==> config.mk <==
export PLATFORM = asap7
export DESIGN_NAME = led_matrix_scanner
export DESIGN_NICKNAME = d
export VERILOG_FILES = /design/src/rtl/led_matrix_pkg.sv /design/src/rtl/scan_prescaler.sv /design/src/rtl/led_matrix_scanner.sv
export SDC_FILE = /design/constraint.sdc
export NUM_CORES = 1
export LEC_CHECK = 0
export ABC_AREA = 1
export BUFFER_PORTS_ARGS = -buffer_cell BUFx2_ASAP7_75t_R
export CAP_MARGIN = 40
export CORE_UTILIZATION = 55
export CORNER = BC
export DETAILED_ROUTE_END_ITERATION = 7
export GPL_ROUTABILITY_DRIVEN = 0
export PLACE_DENSITY = 0.82
export SKIP_CTS_REPAIR_TIMING = 1
export SYNTH_ARGS = -nofsm -noshare
export SYNTH_HDL_FRONTEND = slang
export SYNTH_SLANG_ARGS = --single-unit
==> constraint.sdc <==
# times in ps, capacitances in fF
create_clock -name clk -period 491 [get_ports clk]
set_input_delay 98.2 -clock clk [delete_from_list [all_inputs] [get_ports clk]]
set_output_delay 98.2 -clock clk [all_outputs]
set_load 2 [all_outputs]
==> src/rtl/led_matrix_pkg.sv <==
// Shared constants and helpers for the LED matrix scanner.
// Latency: none (package only).
// Backpressure: none (package only).
//
// Contents: drive polarity constants, default parameter values and the
// flat segment index helper used to map (row, col) onto the segment vector.
package led_matrix_pkg;

    // Anode rows source current when high; cathode columns sink when low.
    localparam logic ROW_ON = 1'b1;
    localparam logic COL_ON = 1'b0;

    localparam int DEF_ROWS     = 3;
    localparam int DEF_COLS     = 3;
    localparam int DEF_TICK_DIV = 1024;
    localparam int DEF_BRIGHT_W = 3;

    // Bit position of the LED at row r, column c in the flat segment vector.
    function automatic int seg_index(input int r, input int c, input int cols);
        return r * cols + c;
    endfunction

endpackage

==> src/rtl/scan_prescaler.sv <==
// Scan prescaler: divides clk into one tick every TICK_DIV cycles.
// Latency: tick is combinational from the counter register.
// Backpressure: none; clear holds the counter at zero.
//
// Ports:
//   clk      - system clock
//   clear    - synchronous clear (reset or scan disabled), holds count at 0
//   tick     - high on the last cycle of each TICK_DIV period
//   pre_zero - high while the count is 0 (start of a tick period)
module scan_prescaler #(
    parameter int TICK_DIV = 1024
) (
    input  logic clk,
    input  logic clear,
    output logic tick,
    output logic pre_zero
);

    localparam int PRE_W = (TICK_DIV > 1) ? $clog2(TICK_DIV) : 1;
    localparam logic [PRE_W-1:0] PRE_LAST = PRE_W'(TICK_DIV - 1);

    logic [PRE_W-1:0] pre_q;
    logic [PRE_W-1:0] pre_d;

    // With TICK_DIV == 1 the count is permanently 0, so tick is high every cycle.
    assign tick     = (pre_q == PRE_LAST);
    assign pre_zero = (pre_q == '0);

    always_comb begin
        pre_d = pre_q + 1'b1;
        if (tick) begin
            pre_d = '0;
        end
    end

    always_ff @(posedge clk) begin
        if (clear) begin
            pre_q <= '0;
        end else begin
            pre_q <= pre_d;
        end
    end

endmodule

==> src/rtl/led_matrix_scanner.sv <==
// Time-multiplexed ROWS x COLS LED matrix driver with PWM and frame buffering.
// Latency: all outputs registered, 1 cycle after the counter/buffer state.
// Backpressure: none; free-running scan, enable low blanks and restarts.
//
// Ports:
//   clk, rst    - system clock, synchronous active-high reset
//   enable      - scan enable; low blanks outputs and holds counters at 0
//   segments    - flat pattern, bit r*COLS+c = LED (r,c), 1 = lit
//   brightness  - on-ticks per row slot, sampled once per frame
//   rows        - anode drive, 1 = sourcing (at most one bit set)
//   cols        - cathode drive, 0 = sinking
//   row_idx     - row currently scanned
//   frame_start - one-cycle pulse following each frame load
module led_matrix_scanner
    import led_matrix_pkg::*;
#(
    parameter int ROWS     = DEF_ROWS,
    parameter int COLS     = DEF_COLS,
    parameter int TICK_DIV = DEF_TICK_DIV,
    parameter int BRIGHT_W = DEF_BRIGHT_W,
    localparam int ROW_W   = (ROWS > 1) ? $clog2(ROWS) : 1
) (
    input  logic                 clk,
    input  logic                 rst,
    input  logic                 enable,
    input  logic [ROWS*COLS-1:0] segments,
    input  logic [BRIGHT_W-1:0]  brightness,
    output logic [ROWS-1:0]      rows,
    output logic [COLS-1:0]      cols,
    output logic [ROW_W-1:0]     row_idx,
    output logic                 frame_start
);

    localparam logic [BRIGHT_W-1:0] SLOT_LAST = {BRIGHT_W{1'b1}};
    localparam logic [ROW_W-1:0]    ROW_LAST  = ROW_W'(ROWS - 1);

    logic tick;
    logic pre_zero;
    logic load;
    logic row_on;

    logic [BRIGHT_W-1:0]  slot_q, slot_d;
    logic [ROW_W-1:0]     row_q, row_d;
    logic [ROWS*COLS-1:0] frame_buf_q, frame_buf_d;
    logic [BRIGHT_W-1:0]  bright_buf_q, bright_buf_d;
    logic [ROWS-1:0]      rows_q, rows_d;
    logic [COLS-1:0]      cols_q, cols_d;
    logic [ROW_W-1:0]     row_idx_q, row_idx_d;
    logic                 frame_start_q, frame_start_d;

    scan_prescaler #(
        .TICK_DIV (TICK_DIV)
    ) u_scan_prescaler (
        .clk      (clk),
        .clear    (rst || !enable),
        .tick     (tick),
        .pre_zero (pre_zero)
    );

    // Slot and row counters; slot wrap advances the row.
    always_comb begin
        slot_d = slot_q;
        row_d  = row_q;
        if (!enable) begin
            slot_d = '0;
            row_d  = '0;
        end else if (tick) begin
            slot_d = slot_q + 1'b1;
            if (slot_q == SLOT_LAST) begin
                row_d = (row_q == ROW_LAST) ? '0 : row_q + 1'b1;
            end
        end
    end

    // Inputs are only captured at the very start of a frame so a frame is
    // always drawn from one consistent pattern/brightness snapshot.
    assign load = enable && pre_zero && (slot_q == '0) && (row_q == '0);

    always_comb begin
        frame_buf_d  = frame_buf_q;
        bright_buf_d = bright_buf_q;
        if (load) begin
            frame_buf_d  = segments;
            bright_buf_d = brightness;
        end
    end

    // Slot 0 is always dark: the row index only changes in slot 0, so the
    // column lines settle before the next row is sourced (no ghosting).
    assign row_on = enable && (slot_q != '0) && (slot_q <= bright_buf_q);

    always_comb begin
        rows_d = {ROWS{~ROW_ON}};
        cols_d = {COLS{~COL_ON}};
        for (int r = 0; r < ROWS; r++) begin
            if (row_on && (row_q == ROW_W'(r))) begin
                rows_d[r] = ROW_ON;
                for (int c = 0; c < COLS; c++) begin
                    cols_d[c] = frame_buf_q[seg_index(r, c, COLS)] ? COL_ON : ~COL_ON;
                end
            end
        end
        row_idx_d     = enable ? row_q : '0;
        frame_start_d = load;
    end

    always_ff @(posedge clk) begin
        if (rst) begin
            slot_q        <= '0;
            row_q         <= '0;
            frame_buf_q   <= '0;
            bright_buf_q  <= '0;
            rows_q        <= {ROWS{~ROW_ON}};
            cols_q        <= {COLS{~COL_ON}};
            row_idx_q     <= '0;
            frame_start_q <= 1'b0;
        end else begin
            slot_q        <= slot_d;
            row_q         <= row_d;
            frame_buf_q   <= frame_buf_d;
            bright_buf_q  <= bright_buf_d;
            rows_q        <= rows_d;
            cols_q        <= cols_d;
            row_idx_q     <= row_idx_d;
            frame_start_q <= frame_start_d;
        end
    end

    assign rows        = rows_q;
    assign cols        = cols_q;
    assign row_idx     = row_idx_q;
    assign frame_start = frame_start_q;

endmodule

# == After elaboration in Yosys (flattened, before gate mapping) ==
# Cells that the tools add are included.
# totals
register_bits,36
input_bits,15
output_inout_bits,9
wordCells,51
# op_classes
addsub,3
magnitude_cmp,1
n_eq_ne,4
muxes,16
n_bitwise,1
n_reduce_logical,17
# op_table
op,count
$mux W1,12
$add A10 B1 Y10 const B,1
$eq A10 B10 Y1 const B,1
$logic_not A10 Y1,1
$mux W3,3
$logic_and A1 B1 Y1,8
$reduce_or A2 Y1,2
$add A3 B1 Y3 const B,1
$eq A3 B3 Y1 const B,1
$le A3 B3 Y1,1
$logic_not A3 Y1,1
$reduce_bool A3 Y1,1
$add A2 B1 Y2 const B,1
$eq A2 B1 Y1 const B,1
$eq A2 B2 Y1 const B,1
$logic_not A2 Y1,1
$mux W2,1
$reduce_and A2 Y1,1
$logic_not A1 Y1,1
$logic_or A1 B1 Y1,1
$not A1 Y1,1

# == Longest topological paths before layout ==
# Gate-level depths: netlist of run 1.
# logic_depth
ltp_word,7
ltp_mapped,8
ltp_nobuf,8

# == Modules after synthesis ==
# Synthesis of run 1 repeated with hierarchy kept, for this count alone.
# hier_totals
cells_unflattened,198
area_unflattened_um2,27.235
# by_module_without_submodules
module,instances,cells_per_inst,area_each_um2,seq_area_each_um2
led_matrix_scanner,1,141,19.712,7.582
scan_prescaler,1,57,7.523,2.916

# == Least setup slack after synthesis of run 1 ==
# No wires, ideal clock.
# synth_timing
kind,input port to flip-flop
startpoint,in enable
endpoint,reg bright_buf_q[0]
setup_time_ps,13.9
t_arrival_ps,205.1
required_time_ps,477.1
setup_slack_ps,272.0
path_stages,7
n_path_buf,1
cell_sequence,AND3x1 -> AND3x2 -> NAND2x2 -> INVx3 -> BUFx6f -> NAND2x1 -> AOI21x1
# synth_via
elab_chain_cells,3
# synth_rtl
element,line_no,source
from (decl),led_matrix_scanner.sv:25,"input logic enable,"
$logic_and A1 B1 Y1 (3 in series),led_matrix_scanner.sv:77,assign load = enable && pre_zero && (slot_q == '0) && (row_q == '0);
to (signal assigned),led_matrix_scanner.sv:121,bright_buf_q <= bright_buf_d;
to (decl),led_matrix_scanner.sv:45,"logic [BRIGHT_W-1:0] bright_buf_q, bright_buf_d;"
# No other way between the ends.
# A chain may end at the register's enable or synchronous reset.

==> results.md, run 1 <==
- Outcome: completed
- Comb power frac: 8.4%
- Initial Util: 56.3%
- CTS tree: built
- Core Util, Final: 64.6%
- Reg2reg start: u_scan_prescaler.pre_q[0]
- Clock power frac: 41.4%
- Filler cells: 265
- Sw frac: 23.1%
- Clk pin slew, worst setup/hold paths: 27 ps
- Worst Skew: 3.70 ps
- R2R Setup Slk: 289 ps
- Post-Route Setup TNS: 0 ps
- Synth top area share: 40.6%
- Hold_sp: frame_buf_q[1]
- # DRC: 0
- Drt wl/cell: 1.35 um
- PwrDens: 7740 mW/mm^2
- Root Buffer: BUFx2
- Hold Vio Cnt, Final: 0
- Clock Sink Count: 36
- Endpoints failing setup: 0
- Vias in the first global route: 1520
- First-pass GRT wire length: 634 um
- Rows: 25
- Drt pass-1 iters: 3
- DP HPWL: 292 um
- Worst EP required: 522 ps
- Hold endpoint: cols[1]
- Ratio of final minimum period to clock period: 41.9%
- Syn Area/Cell: 0.133 um^2
- F_max: 4860 MHz
- Syn Inst Count: 195
- Share of layout cells above drive strength 1: 25.8%
- MaxCap Viol Count: 0
- Pins Over Slew Limit: 0
- Hold path depth: 2
- P_sw: 53.1 uW
- Endpoint class of the critical path: flip-flop
- Die Y: 8.86 um
- Synth unique cells: 32
- Final nets: 235
- Worst skew pair latency: 39 ps
- Global route overflow: 0
- Htree depth: 2
- Post-synthesis sequential area ratio: 40.6%
- Slew HR: 80.3%
- Worst min-delay path category: flip-flop to flip-flop
- Ports: 24
- Max Fanout on Critical Path: 14
- Drt total wl: 365 um
- Ranking of synthesized cells by area: DFFHQNx1 41%, AOI21x1 7.2%, NAND2x1 7.1%
- Mapped Nets: 210
- Via-to-Cell Ratio: 5.62
- Post-synth top area cell: DFFHQNx1
- Post-route ant nets: 0
- CP Class: primary input to flip-flop
- Core area: 45.9 um^2
- DIE AREA: 78.4 um^2
- Ys Warns: 1
- TritonCTS buffer count: 5
- Number of DRC markers in iteration 0: 9
- Tmin final: 206 ps
- CP startpoint kind: primary input
- Syn-to-layout area delta: 14.7%
- Min Hold Slack: 43.6 ps
- VDD IR-drop max: 2.29 mV
- Internal Power: 176 uW
- Worst path arrival time: 236 ps
- Leak Pwr: 17.7 nW
- Port Buffers: 23
- Total number of vias: 1522
- Clock buffer depth: 2
- Mapped cell area: 25.9 um^2
- Die X: 8.86 um
- # diodes: 0
- Seq pwr share: 50.2%
- Total GRT Usage: 6.41%
- Reg2reg end: u_scan_prescaler.pre_q[4]
- #FFs+latches synth: 36
- Worst slew pin tran: 63.0 ps
- RSZ-0062 raised after global routing: no
- R2r worst-path depth: 7
- Largest net degree at the start of global routing: 15
[kinds of logic after synthesis]
kind of cell | Yosys count | synth area share, %
AO/OA/AOI/OAI | 37 | 15.4
XOR/XNOR | 3 | 1.92
flip-flops | 36 | 40.6
AND/OR/NAND/NOR | 79 | 34.2
buffers and inverters | 40 | 7.84
[metrics by stage]
stage | cell area (um^2) | total power [mW] | std cells | setup WS [ps]
2_1_floorplan | 25.9 | 0.135 | 195 | 272
3_3_place_gp | 28.5 | 0.139 | 263 | 243
3_5_place_dp | 28.5 | 0.139 | 263 | 241
4_1_cts | 29.7 | 0.230 | 271 | 287
5_1_grt | 29.7 | 0.235 | 271 | 281
6_report | 29.7 | 0.230 | 271 | 285
[synth_stat cells]
cell type	number
INVx1	33
INVx3	1
XOR2x1	1
BUFx6f	1
NAND3x2	1
AOI21x1	16
AND2x2	3
NAND2x2	2
AND3x2	5
NAND2x1	21
OR2x4	1
BUFx3	1
NOR3x1	1
NOR3x2	1
XOR2x2	1
AND2x4	1
DFFHQNx1	36
AND5x1	2
OAI21x1	5
XNOR2x2	1
INVx2	1
AOI22x1	1
AND4x1	2
OA21x2	3
AND5x2	1
NAND3x1	9
NOR2x2	4
AND3x1	10
NOR2x1	15
AO22x1	1
AO21x1	11
BUFx2	3
[worst max-delay path: stages]
cell,delay [ps]
BUFx2,34
INVx1,31
AND3x1,29
NAND3x1,21
OAI21x1,11
NOR2x1,8
[power by group through the flow]
stage               Sequential, mW  Combinational [mW]  Clock (mW)
finish                       0.115              0.0192      0.0951
CTS                          0.115              0.0193      0.0957
floorplan                    0.119              0.0157           0
global placement             0.120              0.0192           0
global route                 0.116              0.0202      0.0990
detailed placement           0.120              0.0192           0
[layer usage]
layer  share of wire, %  wire length, um  track usage, %
M2                   41              148            13.9
M6                    0                0               0
M5                  4.4               16            2.82
M4                  7.7               28            2.54
M3                   47              171            12.1
M7                    0                0               0
[sequential cells by signal (all words and copies together), names as in the netlist]
signal and count:
row_q 2, rows 3, slot_q 3, cols 3, frame_buf_q 9, frame_start 1, bright_buf_q 3, row_idx 2
u_scan_prescaler.pre_q 10
[worst max-delay path by stage]
| stage | cells past startpoint | slack, ps | end | from |
|---|---|---|---|---|
| after floorplan | 7 | 272 | bright_buf_q[0] | enable |
| after global placement | 6 | 243 | cols[0] | rst |
| after detailed placement | 6 | 241 | cols[1] | rst |
| after CTS | 6 | 287 | cols[1] | rst |
| after global routing | 6 | 281 | cols[0] | rst |
| final | 6 | 285 | cols[1] | rst |
[final cells by class]
class | instances | area (um^2) | area share (%)
Clock buffer | 7 | 1.04 | 3.49
Clock inverter | 1 | 0.0729 | 0.246
Inverter | 35 | 1.57 | 5.31
Multi-Input combinational cell | 119 | 13.3 | 45.0
Sequential cell | 36 | 10.5 | 35.4
Tap cell | 50 | 1.46 | 4.92
Timing Repair Buffer | 23 | 1.68 | 5.65
[cell usage in the layout (no fill, tap or decap), types with 2 or more instances in the layout]
master and instances:
AND4x1 2, OAI21x1 5, DFFHQNx1 36, AO21x1 11, BUFx2 28, AND3x2 5
AND2x2 3, NAND2x1 21, INVx3 2, AOI21x1 16, NOR2x1 15, INVx1 33
AND3x1 10, OA21x2 3, NAND2x2 2, AND5x1 2, NOR2x2 4, NAND3x1 9
No activity file was read; power rests on OpenSTA's default activity.
==> run 2: changes to the inputs <==
==> constraint.sdc (replaced) <==
# times in ps, capacitances in fF
create_clock -name clk -period 200 [get_ports clk]
set_input_delay 40 -clock clk [delete_from_list [all_inputs] [get_ports clk]]
set_output_delay 40 -clock clk [all_outputs]
set_load 2 [all_outputs]
==> results.md, run 2 (same netlist as run 1, synthesis figures left out) <==
- Rows: 25 (unchanged)
- First-pass GRT wire length: 643 um (+1.4%)
- Drt total wl: 370 um (+1.4%)
- Worst min-delay path category: primary input to flip-flop
- Endpoint class of the critical path: flip-flop
- Total power: 538 uW (+130%)
- MaxCap Viol Count: 0 (unchanged)
- Largest net degree at the start of global routing: 13 (-2)
- Place WS: 14.9 ps (-226 ps)
- # DRC: 0 (unchanged)
- Root Buffer: BUFx2
- Worst Skew: 3.62 ps (-0.0867 ps)
- Initial Util: 56.3% (unchanged)
- Clk pin slew, worst setup/hold paths: 25 ps (-2 ps)
- WL M2: 148 um (unchanged)
- Number of DRC markers in iteration 0: 11 (+2)
- Share of layout cells above drive strength 1: 28.7% (+2.9 points)
- Port Buffers: 23 (unchanged)
- Flip-flop count of the largest register after layout: 10 (unchanged)
- Pins Over Slew Limit: 0 (unchanged)
- CP Class: flip-flop to flip-flop
- # diodes: 0 (unchanged)
- Worst skew pair latency: 39 ps (about the same)
- Ports: 24 (unchanged)
- Vias in the first global route: 1561 (+2.7%)
- Worst slew pin tran: 55.5 ps (-7.43 ps)
- Via-to-Cell Ratio: 5.78 (+3.0%)
- Post-route ant nets: 0 (unchanged)
- Leak Pwr: 18.5 nW (+4.7%)
- Outcome: completed
- Leading cell type in the layout, fill and taps excluded: DFFHQNx1
- Global route overflow: 0 (unchanged)
- Worst path arrival time: 218 ps (-18 ps)
- Worst EP required: 231 ps (-290 ps)
- PwrDens: 17800 mW/mm^2 (+130%)
- Final worst slack: 13.1 ps (-272 ps)
- Total number of vias: 1619 (+6.4%)
- Slew HR: 82.6% (+2.3 points)
- Biggest regs: u_scan_prescaler.pre_q x10, frame_buf_q x9
- Htree depth: 2 (unchanged)
- CP startpoint kind: flip-flop
- F_max: 5350 MHz
- DP HPWL: 303 um (+3.7%)
- TritonCTS buffer count: 5 (unchanged)
- Endpoints failing setup: 0 (unchanged)
- Post-Route Setup TNS: 0 ps (unchanged)
- Tmin final: 187 ps
- Hold Vio Cnt, Final: 0 (unchanged)
- Setup crit start: u_scan_prescaler.pre_q[4]
- Drt pass-1 iters: 2 (-1)
- Most frequent cells in the layout: 36 x DFFHQNx1, 33 x INVx1, 28 x BUFx2
- Reg2reg start: u_scan_prescaler.pre_q[4]
- WL M3: 171 um (unchanged)
- Die Y: 8.86 um (unchanged)
- Total GRT Usage: 6.46% (+0.051 points)
- Final nets: 244 (+3.8%)
- Clock Sink Count: 36 (unchanged)
- Core area: 45.9 um^2 (unchanged)
- Ratio of final minimum period to clock period: 93.5%
- Max Fanout on Critical Path: 5 (-9)
- Die X: 8.86 um (unchanged)
- WL M4: 35 um (+25%)
- Hold_sp: segments[3]
- DIE AREA: 78.4 um^2 (unchanged)
- Clock buffer depth: 2 (unchanged)
- Syn-to-layout area delta: 17.1%
- Most flops, register: u_scan_prescaler.pre_q
- Drt wl/cell: 1.32 um (-1.9%)
- CTS tree: built
- VDD IR-drop max: 3.50 mV (+53%)
- RSZ-0062 raised after global routing: no
run 2: cell types whose count changed in the layout (fill, tap and decap cells not counted):
| cell | delta |
|---|---|
| BUFx12 | +1 |
| BUFx4f | +1 |
| BUFx24 | -1 |
| BUFx3 | +9 |
| INVx3 | -1 |
run 2: cell type report:
cell class | instances | area (um^2)
Clock buffer | 8 | 0.948
Fill cell | 259 | 15.6
Tap cell | 50 | 1.46
Multi-Input combinational cell | 119 | 13.3
Sequential cell | 36 | 10.5
Inverter | 35 | 1.57
Timing Repair Buffer | 32 | 2.46
run 2: through the flow:
step           instance area (um^2)  hold slack [ps]  std cells  util (%)
2_1_floorplan                  25.9             40.6        195         -
3_3_place_gp                   29.3             42.9        272      63.9
3_5_place_dp                   29.3             43.0        272      63.9
4_1_cts                        30.3             13.7        280      65.9
5_1_grt                        30.3             13.0        280      65.9
6_report                       30.3             14.3        280      65.9
run 2: critical path: stages, from the launching register on:
cell and delay [ps]:
DFFHQNx1 53, NOR2x1 20, INVx1 16, NOR3x2 19, NAND3x2 18, NOR2x2 15
NOR2x2 14, AND3x2 23
run 2: report_power, final:
part / internal, mW / total [mW] / switching [mW]
Sequential: 0.278 / 0.282 / 0.00436
Clock: 0.113 / 0.205 / 0.0917
Combinational: 0.0213 / 0.0511 / 0.0298
Total: 0.412 / 0.538 / 0.126
run 2: per-layer routing:
metal / global-route usage [%] / share of wire [%] / up-vias
M7: 0 / 0 / -
M6: 0 / 0 / 0
M5: 2.27 / 3.8 / 0
M4: 3.12 / 9.5 / 24
M3: 12.3 / 46 / 80
M2: 13.9 / 40 / 827
M1: - / - / 688
run 2: final timing paths:
path                               endpoint  slack (ps)  cells past startpoint
setup / recovery  u_scan_prescaler.pre_q[1]          13                      7
hold / removal               frame_buf_q[3]          14                      3
setup reg to reg  u_scan_prescaler.pre_q[1]          13                      7
hold reg to reg                     cols[1]          43                      2
==> run 3: changes to the inputs <==
--- a/config.mk
+++ b/config.mk
@@ -16,4 +16,6 @@
 export SKIP_CTS_REPAIR_TIMING = 1
 export SYNTH_ARGS = -nofsm -noshare
 export SYNTH_HDL_FRONTEND = slang
+export SYNTH_HIERARCHICAL = 1
+export SYNTH_MINIMUM_KEEP_SIZE = 0
 export SYNTH_SLANG_ARGS = --single-unit
==> results.md, run 3 <==
- #FFs+latches synth: 36 (unchanged)
- Total GRT Usage: 6.10% (-0.36 points)
- Flip-flop count of the largest register after layout: 10 (unchanged)
- Slowest stage delay, CP: 47 ps (-6 ps)
- Post-Route Setup TNS: 0 ps (unchanged)
- Placed Instance Area: 30.6 um^2 (+4.3%)
- Pins Over Slew Limit: 0 (unchanged)
- Endpoints failing setup: 0 (unchanged)
- Slew HR: 76.6% (-6.1 points)
- Syn Area/Cell: 0.138 um^2 (+3.7%)
- Ports: 24 (unchanged)
- Die X: 9.04 um (+2.0%)
- Post-route insts no fill: 285 (+1.8%)
- MaxCap Viol Count: 0 (unchanged)
- # diodes: 0 (unchanged)
- Clock buffer depth: 2 (unchanged)
- Worst path cell trace: NOR2x1 -> AND2x4 -> NAND2x2 -> NOR2x1 -> INVx1 -> OR2x2 -> OR2x4 -> NAND2x1 -> AND3x1
- Drt pass-1 iters: 3 (+1)
- Cell area after layout: 31.3 um^2 (+3.5%)
- CTS tree: built
- Share of layout cells above drive strength 1: 37.0% (+8.3 points)
- Reg2reg end: slot_q[2]
- Top-count cell post-synth: DFFHQNx1
- Mapped Nets: 213 (+1.4%)
- Synth unique cells: 33 (+3.1%)
- Root Buffer: BUFx2
- Hold path depth: 3 (unchanged)
- Post-route ant nets: 0 (unchanged)
- Slowest cell on the critical path: DFFHQNx1
- Ratio of final minimum period to clock period: 93.9% (+0.43 points)
- Largest net degree at the start of global routing: 16 (+3)
- Die Y: 9.04 um (+2.0%)
- Max Fanout on Critical Path: 4 (-1)
- FFs w/ async S/R, synth: 0% (unchanged)
- M3 GRT Util: 11.5% (-0.85 points)
- Total number of vias: 1569 (-3.1%)
- Top post-synthesis cells by count: 36 x DFFHQNx1, 30 x INVx1, 22 x NOR2x1
- Outcome: completed
- Worst EP required: 230 ps (about the same)
- Grt M4 use: 2.24% (-0.88 points)
- Worst path arrival time: 218 ps (about the same)
- Hold_sp: segments[0]
- Hold endpoint: frame_buf_q[0]
- Most frequent cells in the layout: 36 x DFFHQNx1, 30 x INVx1, 29 x BUFx2
- Tmin final: 188 ps (+0.854 ps)
- Clock Sink Count: 36 (unchanged)
- # DRC: 0 (unchanged)
- Clk pin slew, worst setup/hold paths: 26 ps (about the same)
- DP HPWL: 291 um (-4.1%)
- Worst slew pin tran: 74.9 ps (+19.4 ps)
- F_max: 5330 MHz (-0.46%)
- TritonCTS buffer count: 5 (unchanged)
- Drt wl/cell: 1.22 um (-7.6%)
- Total power: 514 uW (-4.5%)
- Leak Pwr: 19.6 nW (+6.0%)
- First-pass GRT wire length: 624 um (-3.0%)
- DIE AREA: 81.6 um^2 (+4.1%)
- Htree depth: 2 (unchanged)
- Syn Inst Count: 198 (+1.5%)
- Ys Warns: 33 (+32)
- Syn-to-layout area delta: 15.1%
- Vias in the first global route: 1559 (-0.13%)
- Synth top area share: 38.5% (-2.0 points)
- Worst skew pair latency: 39 ps (about the same)
- Endpoint class of the critical path: flip-flop
- Core area: 47.0 um^2 (+2.4%)
- Rows: 25 (unchanged)
- Cells after DPL: 277 (+1.8%)
- Drt total wl: 348 um (-5.9%)
- Biggest regs: u_scan_prescaler/pre_q x10, frame_buf_q x9
- Post-synthesis sequential area ratio: 38.5% (-2.0 points)
- CP dominant cell by count: NOR2x1
- Worst Skew: 3.70 ps (+0.0795 ps)
- Post-synth top area cell: DFFHQNx1
- Core Util, Final: 66.7% (+0.73 points)
- Reg2reg start: u_scan_prescaler/pre_q[3]
- Number of DRC markers in iteration 0: 27 (+16)
- Via-to-Cell Ratio: 5.51 (-4.8%)
- Ranking of synthesized cells by area: DFFHQNx1 39%, AOI21x1 7.3%, NOR2x1 7.1%
- VDD IR-drop max: 4.59 mV (+31%)
- Worst min-delay path category: primary input to flip-flop
- M2 Resource Use GR: 13.2% (-0.63 points)
- Hold Vio Cnt, Final: 0 (unchanged)
- Most flops, register: u_scan_prescaler/pre_q
- Ys flop type: DFFHQNx1
- Initial Util: 57.9% (+1.6 points)
- Final nets: 249 (+2.0%)
- CP Class: flip-flop to flip-flop
- R2r worst-path depth: 9 (+2)
- R2R Setup Slk: 12 ps (about the same)
- Leading cell type in the layout, fill and taps excluded: DFFHQNx1
- Mapped cell area: 27.2 um^2 (+5.3%)
- Gr busiest metal: M2
- Global route overflow: 0 (unchanged)
- RSZ-0062 raised after global routing: no
- PwrDens: 16400 mW/mm^2 (-7.7%)
- CP startpoint kind: flip-flop
- Port Buffers: 23 (unchanged)
run 3: logic make-up after synthesis:
| group | count (synthesis) | synth area share (%) |
|---|---|---|
| xor gates and xnor gates | 6 | 3.53 |
| AOI/OAI and AO/OA | 39 | 16.6 |
| and+or+nand+nor | 76 | 31.6 |
| DFF | 36 | 38.5 |
| buffers and inverters | 41 | 9.74 |
run 3: worst max path at each step:
stage | cells past startpoint | end | from
floorplan | 7 | frame_buf_q[7] | u_scan_prescaler/pre_q[6]
detailed placement | 7 | bright_buf_q[2] | u_scan_prescaler/pre_q[3]
global placement | 7 | bright_buf_q[1] | u_scan_prescaler/pre_q[3]
global route | 9 | slot_q[2] | u_scan_prescaler/pre_q[5]
CTS | 7 | bright_buf_q[2] | u_scan_prescaler/pre_q[3]
finish | 9 | slot_q[2] | u_scan_prescaler/pre_q[3]
run 3: layer usage:
metal | vias to the layer above | wire (um)
M4 | 17 | 26
M5 | 0 | 17
M1 | 691 | -
M6 | 0 | 0
M2 | 812 | 145
M7 | - | 0
M3 | 49 | 159
run 3: where the power goes:
group	leakage, nW	total, mW	switching (mW)	internal, mW
Combinational	13.3	0.0562	0.0325	0.0237
Clock	0.538	0.168	0.0914	0.0764
Sequential	5.76	0.290	0.00964	0.280
run 3: metrics by stage:
step,hold slack (ps),setup slack (ps)
6_report,12.4,12.2
5_1_grt,11.0,4.25
4_1_cts,11.5,12.4
3_5_place_dp,36.3,6.29
3_3_place_gp,36.1,7.97
2_1_floorplan,35.1,11.5
run 3: worst max-delay path: cells and delay by family (launching register included):
kind / cells / cell delay, ps
flops: 1 / 47
simple gates: 8 / 123
buf+inv: 1 / 10
run 3: layout make-up:
type                            instances  area (um^2)
Fill cell                             251         15.7
Tap cell                               50         1.46
Clock inverter                          1       0.0729
Clock buffer                            7        0.671
Inverter                               33         1.60
Timing Repair Buffer                   37         2.96
Sequential cell                        36         10.5
Multi-Input combinational cell        121         14.1
